### src/rtl/hazard_pkg.sv
`default_nettype none
// ============================================================================
//  Module      : hazard_pkg
//  Description : Shared definitions for the branch/load/mult-div hazard
//                controller: FSM state encoding, register-zero constant and
//                the producer/consumer register match helper.
//  Revision    : 1.0 - initial release
// ============================================================================
package hazard_pkg;

  typedef enum logic [1:0] {
    ST_RUN     = 2'd0,
    ST_LDSTALL = 2'd1,
    ST_MDWAIT  = 2'd2
  } state_e;

  // Register 0 is hard-wired to zero and never creates a dependency.
  localparam logic [4:0] REG_ZERO = 5'd0;

  // Extra stall cycles after the detect cycle for a branch behind an EX load.
  localparam logic [1:0] LD_STALL_INIT = 2'd1;

  // A producer matters only if it writes a nonzero register read by ID.
  function automatic logic src_match(input logic [4:0] rs,
                                     input logic [4:0] rt,
                                     input logic [4:0] rd,
                                     input logic       we);
    return we && (rd != REG_ZERO) && ((rd == rs) || (rd == rt));
  endfunction

endpackage
`default_nettype wire

### src/rtl/branch_hazard_ctrl_md_watchdog.sv
`default_nettype none
// ============================================================================
//  Module      : md_watchdog
//  Description : Saturating cycle counter that flags when a mult/div
//                operation has been outstanding for MD_TIMEOUT cycles.
//  Revision    : 1.0 - initial release
// ============================================================================
module md_watchdog #(
  parameter int MD_TIMEOUT = 40
) (
  input  logic clk,
  input  logic rst_n,
  input  logic clear,
  input  logic enable,
  output logic expired
);

  localparam int              W     = (MD_TIMEOUT < 1) ? 1 : $clog2(MD_TIMEOUT + 1);
  localparam logic [W-1:0]    LIMIT = W'(MD_TIMEOUT);

  logic [W-1:0] cnt_q, cnt_d;

  // Next count: clear wins, otherwise count up and stick at the limit.
  always_comb begin
    cnt_d = cnt_q;
    if (clear) begin
      cnt_d = '0;
    end else if (enable && (cnt_q != LIMIT)) begin
      cnt_d = cnt_q + W'(1);
    end
  end

  // Counter register.
  always_ff @(posedge clk or negedge rst_n) begin
    if (!rst_n) begin
      cnt_q <= '0;
    end else begin
      cnt_q <= cnt_d;
    end
  end

  assign expired = (cnt_q == LIMIT);

endmodule
`default_nettype wire

### src/rtl/branch_hazard_ctrl.sv
`default_nettype none
// ============================================================================
//  Module      : branch_hazard_ctrl
//  Description : Pipeline hazard controller for ID-stage branches, load-use
//                dependencies and multi-cycle mult/div operations. Stalls are
//                combinational (same-cycle) and driven from a 3-state FSM.
//                Optional macro HAZARD_PERF_CNT_EN adds a saturating 32-bit
//                stall_cycles performance counter output.
//  Revision    : 1.0 - initial release
// ============================================================================
module branch_hazard_ctrl
  import hazard_pkg::*;
#(
  parameter int MD_TIMEOUT = 40
) (
  input  logic        clk,
  input  logic        rst_n,
  input  logic [4:0]  id_rs,
  input  logic [4:0]  id_rt,
  input  logic        id_is_branch,
  input  logic        id_is_md,
  input  logic [4:0]  ex_rd,
  input  logic        ex_we,
  input  logic        ex_is_load,
  input  logic [4:0]  mem_rd,
  input  logic        mem_we,
  input  logic        mem_is_load,
  input  logic        branch_taken,
  input  logic        md_done,
  output logic        pc_we,
  output logic        ifid_we,
  output logic        ifid_flush,
  output logic        idex_flush,
  output logic        md_go,
  output logic        md_err,
  output logic [1:0]  state
`ifdef HAZARD_PERF_CNT_EN
  ,
  output logic [31:0] stall_cycles
`endif
);

  state_e     state_q, state_d;
  logic [1:0] cnt_q, cnt_d;
  logic       md_err_q, md_err_d;
  logic       ex_hit, mem_hit, hz1, hz2;
  logic       stall, md_go_w, wd_clear, wd_en, wd_expired;

  // Hazard detection against the EX and MEM producers.
  always_comb begin
    ex_hit  = src_match(id_rs, id_rt, ex_rd, ex_we);
    mem_hit = src_match(id_rs, id_rt, mem_rd, mem_we);
    hz2     = id_is_branch & ex_hit & ex_is_load;
    hz1     = (id_is_branch & mem_hit & mem_is_load) |
              (~id_is_branch & ex_hit & ex_is_load);
  end

  // Next-state and stall decision; load hazards outrank mult/div start.
  always_comb begin
    state_d  = state_q;
    cnt_d    = cnt_q;
    md_err_d = md_err_q;
    stall    = 1'b0;
    md_go_w  = 1'b0;
    wd_clear = 1'b0;
    wd_en    = 1'b0;
    case (state_q)
      ST_RUN: begin
        if (hz2) begin
          stall   = 1'b1;
          cnt_d   = LD_STALL_INIT;
          state_d = ST_LDSTALL;
        end else if (hz1) begin
          stall = 1'b1;
        end else if (id_is_md) begin
          stall    = 1'b1;
          md_go_w  = 1'b1;
          wd_clear = 1'b1;
          state_d  = ST_MDWAIT;
        end
      end
      ST_LDSTALL: begin
        if (cnt_q != 2'd0) begin
          stall = 1'b1;
          cnt_d = cnt_q - 2'd1;
          if (cnt_q == 2'd1) begin
            state_d = ST_RUN;
          end
        end else begin
          state_d = ST_RUN;
        end
      end
      ST_MDWAIT: begin
        if (md_done) begin
          state_d = ST_RUN;
        end else if (wd_expired) begin
          md_err_d = 1'b1;
          state_d  = ST_RUN;
        end else begin
          stall = 1'b1;
          wd_en = 1'b1;
        end
      end
      default: begin
        state_d = ST_RUN;
      end
    endcase
  end

  // FSM, load-stall counter and sticky error registers.
  always_ff @(posedge clk or negedge rst_n) begin
    if (!rst_n) begin
      state_q  <= ST_RUN;
      cnt_q    <= 2'd0;
      md_err_q <= 1'b0;
    end else begin
      state_q  <= state_d;
      cnt_q    <= cnt_d;
      md_err_q <= md_err_d;
    end
  end

  md_watchdog #(
    .MD_TIMEOUT (MD_TIMEOUT)
  ) u_md_watchdog (
    .clk     (clk),
    .rst_n   (rst_n),
    .clear   (wd_clear),
    .enable  (wd_en),
    .expired (wd_expired)
  );

  assign pc_we      = ~stall;
  assign ifid_we    = ~stall;
  assign idex_flush = stall;
  assign ifid_flush = ~stall & id_is_branch & branch_taken;
  // Start pulse is suppressed while reset is held.
  assign md_go      = md_go_w & rst_n;
  assign md_err     = md_err_q;
  assign state      = state_q;

`ifdef HAZARD_PERF_CNT_EN
  logic [31:0] stall_cycles_q, stall_cycles_d;

  // Saturating count of stall cycles.
  always_comb begin
    stall_cycles_d = stall_cycles_q;
    if (stall && (stall_cycles_q != 32'hFFFF_FFFF)) begin
      stall_cycles_d = stall_cycles_q + 32'd1;
    end
  end

  // Performance counter register.
  always_ff @(posedge clk or negedge rst_n) begin
    if (!rst_n) begin
      stall_cycles_q <= 32'd0;
    end else begin
      stall_cycles_q <= stall_cycles_d;
    end
  end

  assign stall_cycles = stall_cycles_q;
`endif

endmodule
`default_nettype wire
### config.mk
export PLATFORM = asap7
export DESIGN_NAME = branch_hazard_ctrl
export DESIGN_NICKNAME = d
export VERILOG_FILES = /design/src/rtl/hazard_pkg.sv /design/src/rtl/branch_hazard_ctrl_md_watchdog.sv /design/src/rtl/branch_hazard_ctrl.sv
export SDC_FILE = /design/constraint.sdc
export NUM_CORES = 1
export LEC_CHECK = 0
export BUFFER_PORTS_ARGS = -buffer_cell BUFx2_ASAP7_75t_R
export CORE_ASPECT_RATIO = 0.6
export CORE_MARGIN = 1
export CORE_UTILIZATION = 26
export CORNER = BC
export DETAILED_ROUTE_END_ITERATION = 10
export PLACE_DENSITY = 0.54
export SETUP_SLACK_MARGIN = 2.0
export SLEW_MARGIN = 20
export SYNTH_ARGS = -nofsm -noshare
export SYNTH_HDL_FRONTEND = slang
export SYNTH_SLANG_ARGS = --single-unit
### constraint.sdc
# times in ps, capacitances in fF
create_clock -name clk -period 580 [get_ports clk]
set_input_delay 174 -clock clk [delete_from_list [all_inputs] [get_ports clk]]
set_output_delay 174 -clock clk [all_outputs]
set_load 3 [all_outputs]
==> results.py, run 1 <==
metrics = {
    "global_route": {
        "gr-usage-all-layers_pct": 4.180,
        "grt_pass1_wl_um": 489,
        "grt_pass1_vias": 1154,
        "grt.overflow.total": 0,
        "grt_max_degree": 13,
    },
    "drt": {
        "drc": 0,
        "drtAntennaViolNets": 0,
        "top_layer": "M5",
        "m2_length_um": 111,
        "vias_per_cell": 5.750,
        "wl_m4_um": 18,
        "drt-pass1-iter-count": 2,
        "routedWlPerCell_um": 1.526,
        "wl_um": 293,
        "wl_m3_um": 135,
        "first_iter_violations": 14,
        "vias": 1104,
    },
    "critical_path": {
        "cp.arrival_ps": 321,
        "r2r_start": "state[0]",
        "rrSetupSlack_ps": 383,
        "rr_endpoint": "u_md_watchdog.cnt_q[5]",
        "critPathRequiredTime_ps": 406,
        "setup.worst_path.start": "ex_rd[2]",
        "critPathKind": "input port to primary output",
        "cp-endpoint": "ifid_flush",
        "crit_path_end_kind": "primary output",
        "worstRegToRegCells": 5,
        "startpoint_type": "input port",
        "critical_path.max_fanout": 4,
    },
    "synth": {
        "synthFlopType": "DFFASRHQNx1",
        "synth-seq-cells": 11,
        "netlist_instances": 102,
        "yosys.area_share.simple_pct": 26.50,
        "synth_comb_area_leader": "simple AND/OR/NAND/NOR gates",
        "yosysSeqAreaShare_pct": 29.04,
        "synthesis.area_um2": 14.36,
        "yosys.area_share.adder_pct": 0,
        "syn_area_per_cell_um2": 0.1408,
        "synth_compound_area_share_pct": 13.30,
        "synthArstFlopShare_pct": 100.0,
        "yosysWarnings": 1,
        "synth-xor-area-share_pct": 24.97,
        "synth_cell_types": 30,
    },
    "die": {
        "dieHeight_um": 7.756,
        "rows": 21,
        "die_w_um": 11.59,
        "ios": 38,
        "start_util_pct": 26.50,
        "dieArea_um2": 89.92,
        "fp.coreArea_um2": 54.19,
    },
    "status": {
        "status": "complete, no violations",
    },
    "pwr": {
        "p_leak_nw": 10.99,
        "peakVddDrop_v": 0.001342,
        "p_int_mw": 0.05440,
        "p_sw_share_pct": 36.39,
        "p_clk_share_pct": 21.7,
        "power_density_mw_per_mm2": 4569,
        "seqPwrFrac_pct": 33.4,
        "power.switching_mw": 0.03113,
        "power_frac_comb_pct": 44.9,
    },
    "sta": {
        "slew_viol_final": 0,
        "finalCriticalPeriod_ps": 495.5,
        "finClkSkew_ps": 1.471,
        "setup_viol": 0,
        "worst_pin_slew_ps": 65.05,
        "period_share_pct": 85.42,
        "rsz0062_at_grt": "no",
        "tns_ps": 0,
        "hold_viol": 0,
        "slew-limit-headroom_pct": 79.67,
        "max_freq_ghz": 2.018,
    },
    "cts": {
        "cts_tree": "done",
        "cts_setup_buffers": 0,
        "cts_root_buf": "BUFx2",
        "numCtsBuffers": 3,
        "cts_buffer_depth": 2,
        "ctsResizeCount": 0,
        "path_clk_slew_ps": 15,
        "clock_latency_ps": 29,
        "hold_buffers": 0,
        "htreeDepth": 1,
        "numClockSinks": 11,
    },
    "worst_hold_path": {
        "hold_path.class": "register to register",
    },
    "placed_design": {
        "routabilityCongestion": 0.5241,
        "dp_hpwl_um": 255.7,
        "portBuffers": 37,
    },
    "cells_and_area": {
        "drive_above_1_share_pct": 50.00,
        "area_growth_pct": 30.36,
        "final_core_util_pct": 34.54,
        "nets": 181,
        "antenna_cells": 0,
        "fillers": 271,
    },
    "flow_run": {
        "maxCapViolCount": 0,
    },
}
==> cell type report <==
type	count	area, um^2	area share, %
Tie cell	11	0.4811	2.570
Tap cell	42	1.225	6.542
Clock buffer	4	0.2916	1.558
Sequential cell	11	4.170	22.27
Timing Repair Buffer	37	2.697	14.41
Inverter	11	0.5540	2.960
Multi-Input combinational cell	76	9.302	49.69
==> flip-flops by register name (all words and copies together), names as in the netlist <==
name,cells
u_md_watchdog.cnt_q,6
cnt_q,2
state,2
md_err,1
==> worst max-delay path, stage by stage <==
cell      delay, ps
BUFx2            15
OR5x1            33
AND3x1           21
AND3x1           17
AOI221x1         18
AND4x1           25
BUFx2            17
==> power by group through the flow <==
| stage | sequential [mW] | combinational (mW) | clock [mW] |
|---|---|---|---|
| after global routing | 0.0288 | 0.0401 | 0.0200 |
| final | 0.0285 | 0.0384 | 0.0186 |
| after CTS | 0.0285 | 0.0387 | 0.0193 |
| after detailed placement | 0.0291 | 0.0385 | 0 |
| after global placement | 0.0290 | 0.0383 | 0 |
| after floorplan | 0.0271 | 0.0293 | 0 |
==> worst min path at each step <==
stage	startpoint	end	slack, ps	cells past startpoint
2_1_floorplan	md_err	md_err	36	1
3_3_place_gp	md_err	md_err	37	1
3_5_place_dp	md_err	md_err	38	1
4_1_cts	md_err	md_err	38	1
5_1_grt	md_err	md_err	39	1
6_report	md_err	md_err	37	1
==> cells in the mapped netlist, types with 2 or more instances <==
cell / instances / area share (%)
OA21x2: 2 / 1.4
NOR2x1: 2 / 1.2
NAND2x1: 4 / 2.4
XNOR2x1: 4 / 4.9
XNOR2x2: 17 / 19
AND2x2: 7 / 4.3
AND4x1: 3 / 2.1
DFFASRHQNx1: 11 / 29
BUFx2: 2 / 1.0
AO21x1: 2 / 1.2
OR3x1: 3 / 1.8
OR5x1: 3 / 2.4
AND5x1: 4 / 3.2
OAI21x1: 4 / 3.2
INVx1: 10 / 3.0
AND3x1: 9 / 5.5
OA211x2: 2 / 1.6
==> stage by stage <==
stage               setup slack [ps]  instance area, um^2  hold WS, ps  total power [mW]  std cells
finish                         84.55                18.72        37.31           0.08554        192
detailed placement             85.07                18.43        38.36           0.06757        188
global route                   79.33                18.72        39.20           0.08898        192
CTS                            84.24                18.72        38.45           0.08645        192
floorplan                      98.77                14.80        35.80           0.05638        112
global placement               85.92                18.43        36.99           0.06725        188
==> per-layer routing <==
| layer | vias up | global-route usage [%] |
|---|---|---|
| M1 | 434 | - |
| M7 | - | 0 |
| M2 | 579 | 8.240 |
| M3 | 58 | 8.291 |
| M5 | 0 | 2.420 |
| M4 | 33 | 1.678 |
| M6 | 0 | 0 |
==> cell families after synthesis <==
logic type,count (synthesis)
AND/OR/NAND/NOR,39
XOR/XNOR,22
other,1
flip-flops,11
AO/OA/AOI/OAI,15
buffers and inverters,14
==> cell usage in the layout (no fill, tap or decap), types with 2 or more instances in the layout <==
cell         count
AND2x2           7
NOR2x1           2
OA21x2           2
AND4x1           3
DFFASRHQNx1     11
BUFx2           41
NAND2x1          4
OAI21x1          4
OR5x1            3
AND3x1           9
AND5x1           4
TIEHIx1         11
XNOR2x1          4
XNOR2x2         17
AO21x1           2
OR3x1            3
OA211x2          2
INVx1           10
Power figures use the tool's default switching activity.
==> run 2: changes to the inputs <==
- CORE_UTILIZATION: 26 -> 50
- PLACE_DENSITY: 0.54 -> 0.86
==> results.py, run 2 (synthesis results as in run 1) <==
metrics = {
    "status": {
        "status": "complete, no violations",
    },
    "cells_and_area": {
        "largest_register_ffs": 6,
        "final_common_cell": "BUFx2",
        "layout.cells.non_filler": 180,
        "fillers": 150,
        "drive_above_1_share_pct": 50.00,
        "nets": 181,
        "antenna_cells": 0,
        "area_growth_pct": 27.92,
        "mostFrequentLayoutCells": "BUFx2 (41), XNOR2x2 (17), DFFASRHQNx1 (11), TIEHIx1 (11), INVx1 (10)",
        "regMostFlops": "u_md_watchdog.cnt_q",
    },
    "cts": {
        "numCtsBuffers": 3,
        "cts_root_buf": "BUFx2",
        "hold_buffers": 0,
        "cts_tree": "done",
        "htreeDepth": 1,
        "numClockSinks": 11,
        "clock_latency_ps": 29,
        "cts_buffer_depth": 2,
        "path_clk_slew_ps": 15,
        "ctsResizeCount": 0,
        "cts_setup_buffers": 0,
    },
    "worst_hold_path": {
        "hold_path.class": "register to register",
        "hold_depth": 1,
        "min_from": "md_err",
        "min_to": "md_err",
    },
    "drt": {
        "vias": 1168,
        "drtAntennaViolNets": 0,
        "wl_um": 304,
        "vias_per_cell": 6.489,
        "drt-pass1-iter-count": 4,
        "routedWlPerCell_um": 1.689,
        "first_iter_violations": 39,
        "drc": 0,
    },
    "sta": {
        "setup_viol": 0,
        "rsz0062_at_grt": "no",
        "slew-limit-headroom_pct": 78.55,
        "hold_viol": 0,
        "period_share_pct": 85.09,
        "finalCriticalPeriod_ps": 493.5,
        "whs_ps": 37.53,
        "worst_pin_slew_ps": 68.64,
        "max_freq_ghz": 2.026,
        "tns_ps": 0,
        "finClkSkew_ps": 1.655,
        "slew_viol_final": 0,
    },
    "critical_path": {
        "critPathKind": "input port to primary output",
        "cp.arrival_ps": 320,
        "startpoint_type": "input port",
        "critical_path.max_fanout": 4,
        "worstRegToRegCells": 5,
        "crit_path_end_kind": "primary output",
        "rr_endpoint": "u_md_watchdog.cnt_q[5]",
        "rrSetupSlack_ps": 381,
        "critPathRequiredTime_ps": 406,
        "r2r_start": "state[0]",
    },
    "pwr": {
        "power_density_mw_per_mm2": 4673,
        "total_power_mw": 0.08585,
        "p_leak_nw": 10.99,
        "peakVddDrop_v": 0.001022,
    },
    "flow_run": {
        "maxCapViolCount": 0,
    },
    "die": {
        "ios": 38,
        "dieArea_um2": 54.85,
        "fp.coreArea_um2": 27.77,
        "die_w_um": 8.918,
        "dieHeight_um": 6.151,
        "rows": 15,
        "start_util_pct": 51.70,
    },
    "placed_design": {
        "portBuffers": 37,
        "dp_hpwl_um": 263.8,
        "routabilityCongestion": 0.5113,
        "dp.cells": 176,
    },
    "global_route": {
        "grt.overflow.total": 0,
        "grt_pass1_vias": 1147,
        "grt_max_degree": 13,
        "gr-usage-all-layers_pct": 7.640,
        "grt_pass1_wl_um": 511,
    },
}
==> run 2: cell counts in the layout (fill, tap and decap cells not counted) <==
No cell type changed its count.
==> run 2: final cells by class <==
type,count,area (um^2),share of cell area [%]
multi-input cells,76,9.302,50.63
flip-flops and latches,11,4.170,22.70
repair buffers,37,2.697,14.68
well taps,30,0.8748,4.762
inverters,11,0.5540,3.016
tie cells,11,0.4811,2.619
clock buffers,4,0.2916,1.587
==> run 2: how the worst max path moves through the flow <==
stage          slack, ps         end       from
2_1_floorplan         99       pc_we   id_rs[4]
3_5_place_dp          86  idex_flush  mem_rd[2]
3_3_place_gp          88  idex_flush   id_rs[4]
4_1_cts               86  idex_flush  mem_rd[3]
6_report              86  ifid_flush   ex_rd[2]
5_1_grt               81  ifid_flush   ex_rd[2]
==> run 2: power breakdown <==
group	internal (mW)	total [mW]	switching, mW
logic	0.0217	0.0385	0.0169
clock network	0.00914	0.0185	0.00936
registers	0.0236	0.0288	0.00520
==> run 2: critical path, cell delays in order <==
cell      delay (ps)
BUFx2             15
OR5x1             33
AND3x1            20
AND3x1            16
AOI221x1          18
AND4x1            24
BUFx2             17
==> run 2: per-stage QoR <==
stage,instance area (um^2),worst slack (ps),utilization (%)
final,18.37,86.46,66.14
after global routing,18.37,81.28,66.14
after floorplan,14.80,98.77,-
after CTS,18.37,86.32,66.14
after global placement,18.08,88.14,65.09
after detailed placement,18.08,86.42,65.09
==> run 2: routing by layer <==
| metal | up-vias | wire, um | global-route usage (%) |
|---|---|---|---|
| M1 | 435 | - | - |
| M2 | 614 | 109 | 17.38 |
| M3 | 88 | 124 | 12.65 |
| M4 | 31 | 43 | 3.828 |
| M5 | 0 | 26 | 4.170 |
| M6 | 0 | 0 | 0 |
| M7 | - | 0 | 0 |
==> run 3: changes to the inputs <==
--- a/constraint.sdc
+++ b/constraint.sdc
@@ -4,2 +4,2 @@
 set_output_delay 174 -clock clk [all_outputs]
-set_load 3 [all_outputs]
+set_load 10 [all_outputs]
==> results.py, run 3 (synthesis results as in run 1) <==
metrics = {
    "drt": {
        "routedWlPerCell_um": 1.744,
        "wl_m4_um": 51,
        "m2_length_um": 102,
        "drt-pass1-iter-count": 2,
        "wl_um": 314,
        "first_iter_violations": 22,
        "vias_per_cell": 6.578,
        "top_layer": "M5",
        "drc": 0,
        "wl_m3_um": 131,
        "vias": 1184,
        "drtAntennaViolNets": 0,
    },
    "sta": {
        "finalCriticalPeriod_ps": 505.4,
        "slew-limit-headroom_pct": 78.39,
        "finClkSkew_ps": 1.611,
        "tns_ps": 0,
        "worst_pin_slew_ps": 69.15,
        "period_share_pct": 87.14,
        "fin_ws_ps": 74.62,
        "rsz0062_at_grt": "no",
        "slew_viol_final": 0,
        "setup_viol": 0,
        "hold_viol": 0,
        "max_freq_ghz": 1.979,
    },
    "cells_and_area": {
        "design_area_um2": 18.37,
        "drive_above_1_share_pct": 50.00,
        "largest_register_ffs": 6,
        "multi_input_area_um2": 9.302,
        "final_common_cell": "BUFx2",
        "mostFrequentLayoutCells": "BUFx2 (41), XNOR2x2 (17), DFFASRHQNx1 (11), TIEHIx1 (11), INVx1 (10)",
        "area_growth_pct": 27.92,
        "fillers": 135,
        "antenna_cells": 0,
        "nets": 181,
        "regMostFlops": "u_md_watchdog.cnt_q",
        "ff_latch_area_um2": 4.170,
    },
    "critical_path": {
        "critical_path.max_fanout": 3,
        "setup.worst_path.start": "mem_rd[2]",
        "crit_path_top_delay_cell": "AND5x1",
        "worstRegToRegCells": 5,
        "critPathRequiredTime_ps": 406,
        "crit_path_end_kind": "primary output",
        "max_stage_delay_ps": 30,
        "startpoint_type": "input port",
        "rrSetupSlack_ps": 380,
        "critPathKind": "input port to primary output",
        "cpMostUsedCell": "BUFx2",
        "cp-endpoint": "idex_flush",
        "path_cells": "BUFx2 > XNOR2x2 > AND5x1 > OA21x2 > AOI221x1 > NAND3x1 > BUFx2",
        "cp.arrival_ps": 331,
        "r2r_start": "state[0]",
        "rr_endpoint": "u_md_watchdog.cnt_q[5]",
    },
    "die": {
        "dieHeight_um": 6.151,
        "die_w_um": 8.918,
        "ios": 38,
        "rows": 15,
        "start_util_pct": 51.70,
        "dieArea_um2": 54.85,
        "fp.coreArea_um2": 27.77,
    },
    "global_route": {
        "gr-usage-all-layers_pct": 8.042,
        "grt_pass1_wl_um": 538,
        "grt_pass1_vias": 1227,
        "grt.overflow.total": 0,
        "grt_max_degree": 13,
    },
    "pwr": {
        "peakVddDrop_v": 0.001282,
        "p_int_mw": 0.05452,
        "power.switching_mw": 0.03857,
        "p_leak_nw": 10.99,
        "seqPwrFrac_pct": 30.9,
        "p_clk_share_pct": 19.9,
        "total_power_mw": 0.09310,
        "p_sw_share_pct": 41.43,
        "power_frac_comb_pct": 49.2,
        "power_density_mw_per_mm2": 5068,
    },
    "cts": {
        "path_clk_slew_ps": 15,
        "numCtsBuffers": 3,
        "htreeDepth": 1,
        "clock_latency_ps": 29,
        "cts_setup_buffers": 0,
        "ctsResizeCount": 0,
        "cts_buffer_depth": 2,
        "cts_root_buf": "BUFx2",
        "cts_tree": "done",
        "hold_buffers": 0,
        "numClockSinks": 11,
    },
    "placed_design": {
        "portBuffers": 37,
        "place_area_um2": 18.08,
        "routabilityCongestion": 0.5112,
        "dp_hpwl_um": 271.2,
        "place_ws_ps": 75.09,
    },
    "status": {
        "status": "complete, no violations",
    },
    "worst_hold_path": {
        "hold_path.class": "register to register",
    },
    "flow_run": {
        "maxCapViolCount": 0,
    },
}
==> run 3: metal layers <==
metal	global-route usage, %	vias up
M7	0	-
M6	0	0
M5	4.426	0
M4	4.058	35
M3	13.91	120
M2	17.59	595
M1	-	434
==> run 3: per-stage QoR <==
stage / util, % / hold WS, ps / cells
after floorplan: - / 35.80 / 112
after global placement: 65.09 / 37.27 / 176
after detailed placement: 65.09 / 37.48 / 176
after CTS: 66.14 / 37.54 / 180
after global routing: 66.14 / 39.83 / 180
final: 66.14 / 37.20 / 180
==> run 3: worst max-delay path: cells and delay by family <==
| family | cells | cell delay [ps] |
|---|---|---|
| AOI/OAI and AO/OA | 2 | 41 |
| xor gates and xnor gates | 1 | 21 |
| buffers and inverters | 2 | 43 |
| and+or+nand+nor | 2 | 50 |
==> run 3: cell type report <==
class	instances	area share (%)
flip-flops and latches	11	22.70
inverters	11	3.016
multi-input cells	76	50.63
well taps	30	4.762
clock buffers	4	1.587
tie cells	11	2.619
repair buffers	37	14.68
==> run 3: worst min path at each step <==
stage,from,end,slack [ps],cells after the start
final,md_err,md_err,37,1
after global routing,md_err,md_err,40,1
after CTS,md_err,md_err,38,1
after detailed placement,md_err,md_err,37,1
after global placement,md_err,md_err,37,1
after floorplan,md_err,md_err,36,1
==> run 3: power by group through the flow <==
stage	sequential (mW)	combinational (mW)	clock, mW
detailed placement	0.0291	0.0456	0
floorplan	0.0271	0.0363	0
global placement	0.0290	0.0449	0
finish	0.0287	0.0459	0.0185
CTS	0.0286	0.0459	0.0188
global route	0.0290	0.0474	0.0197
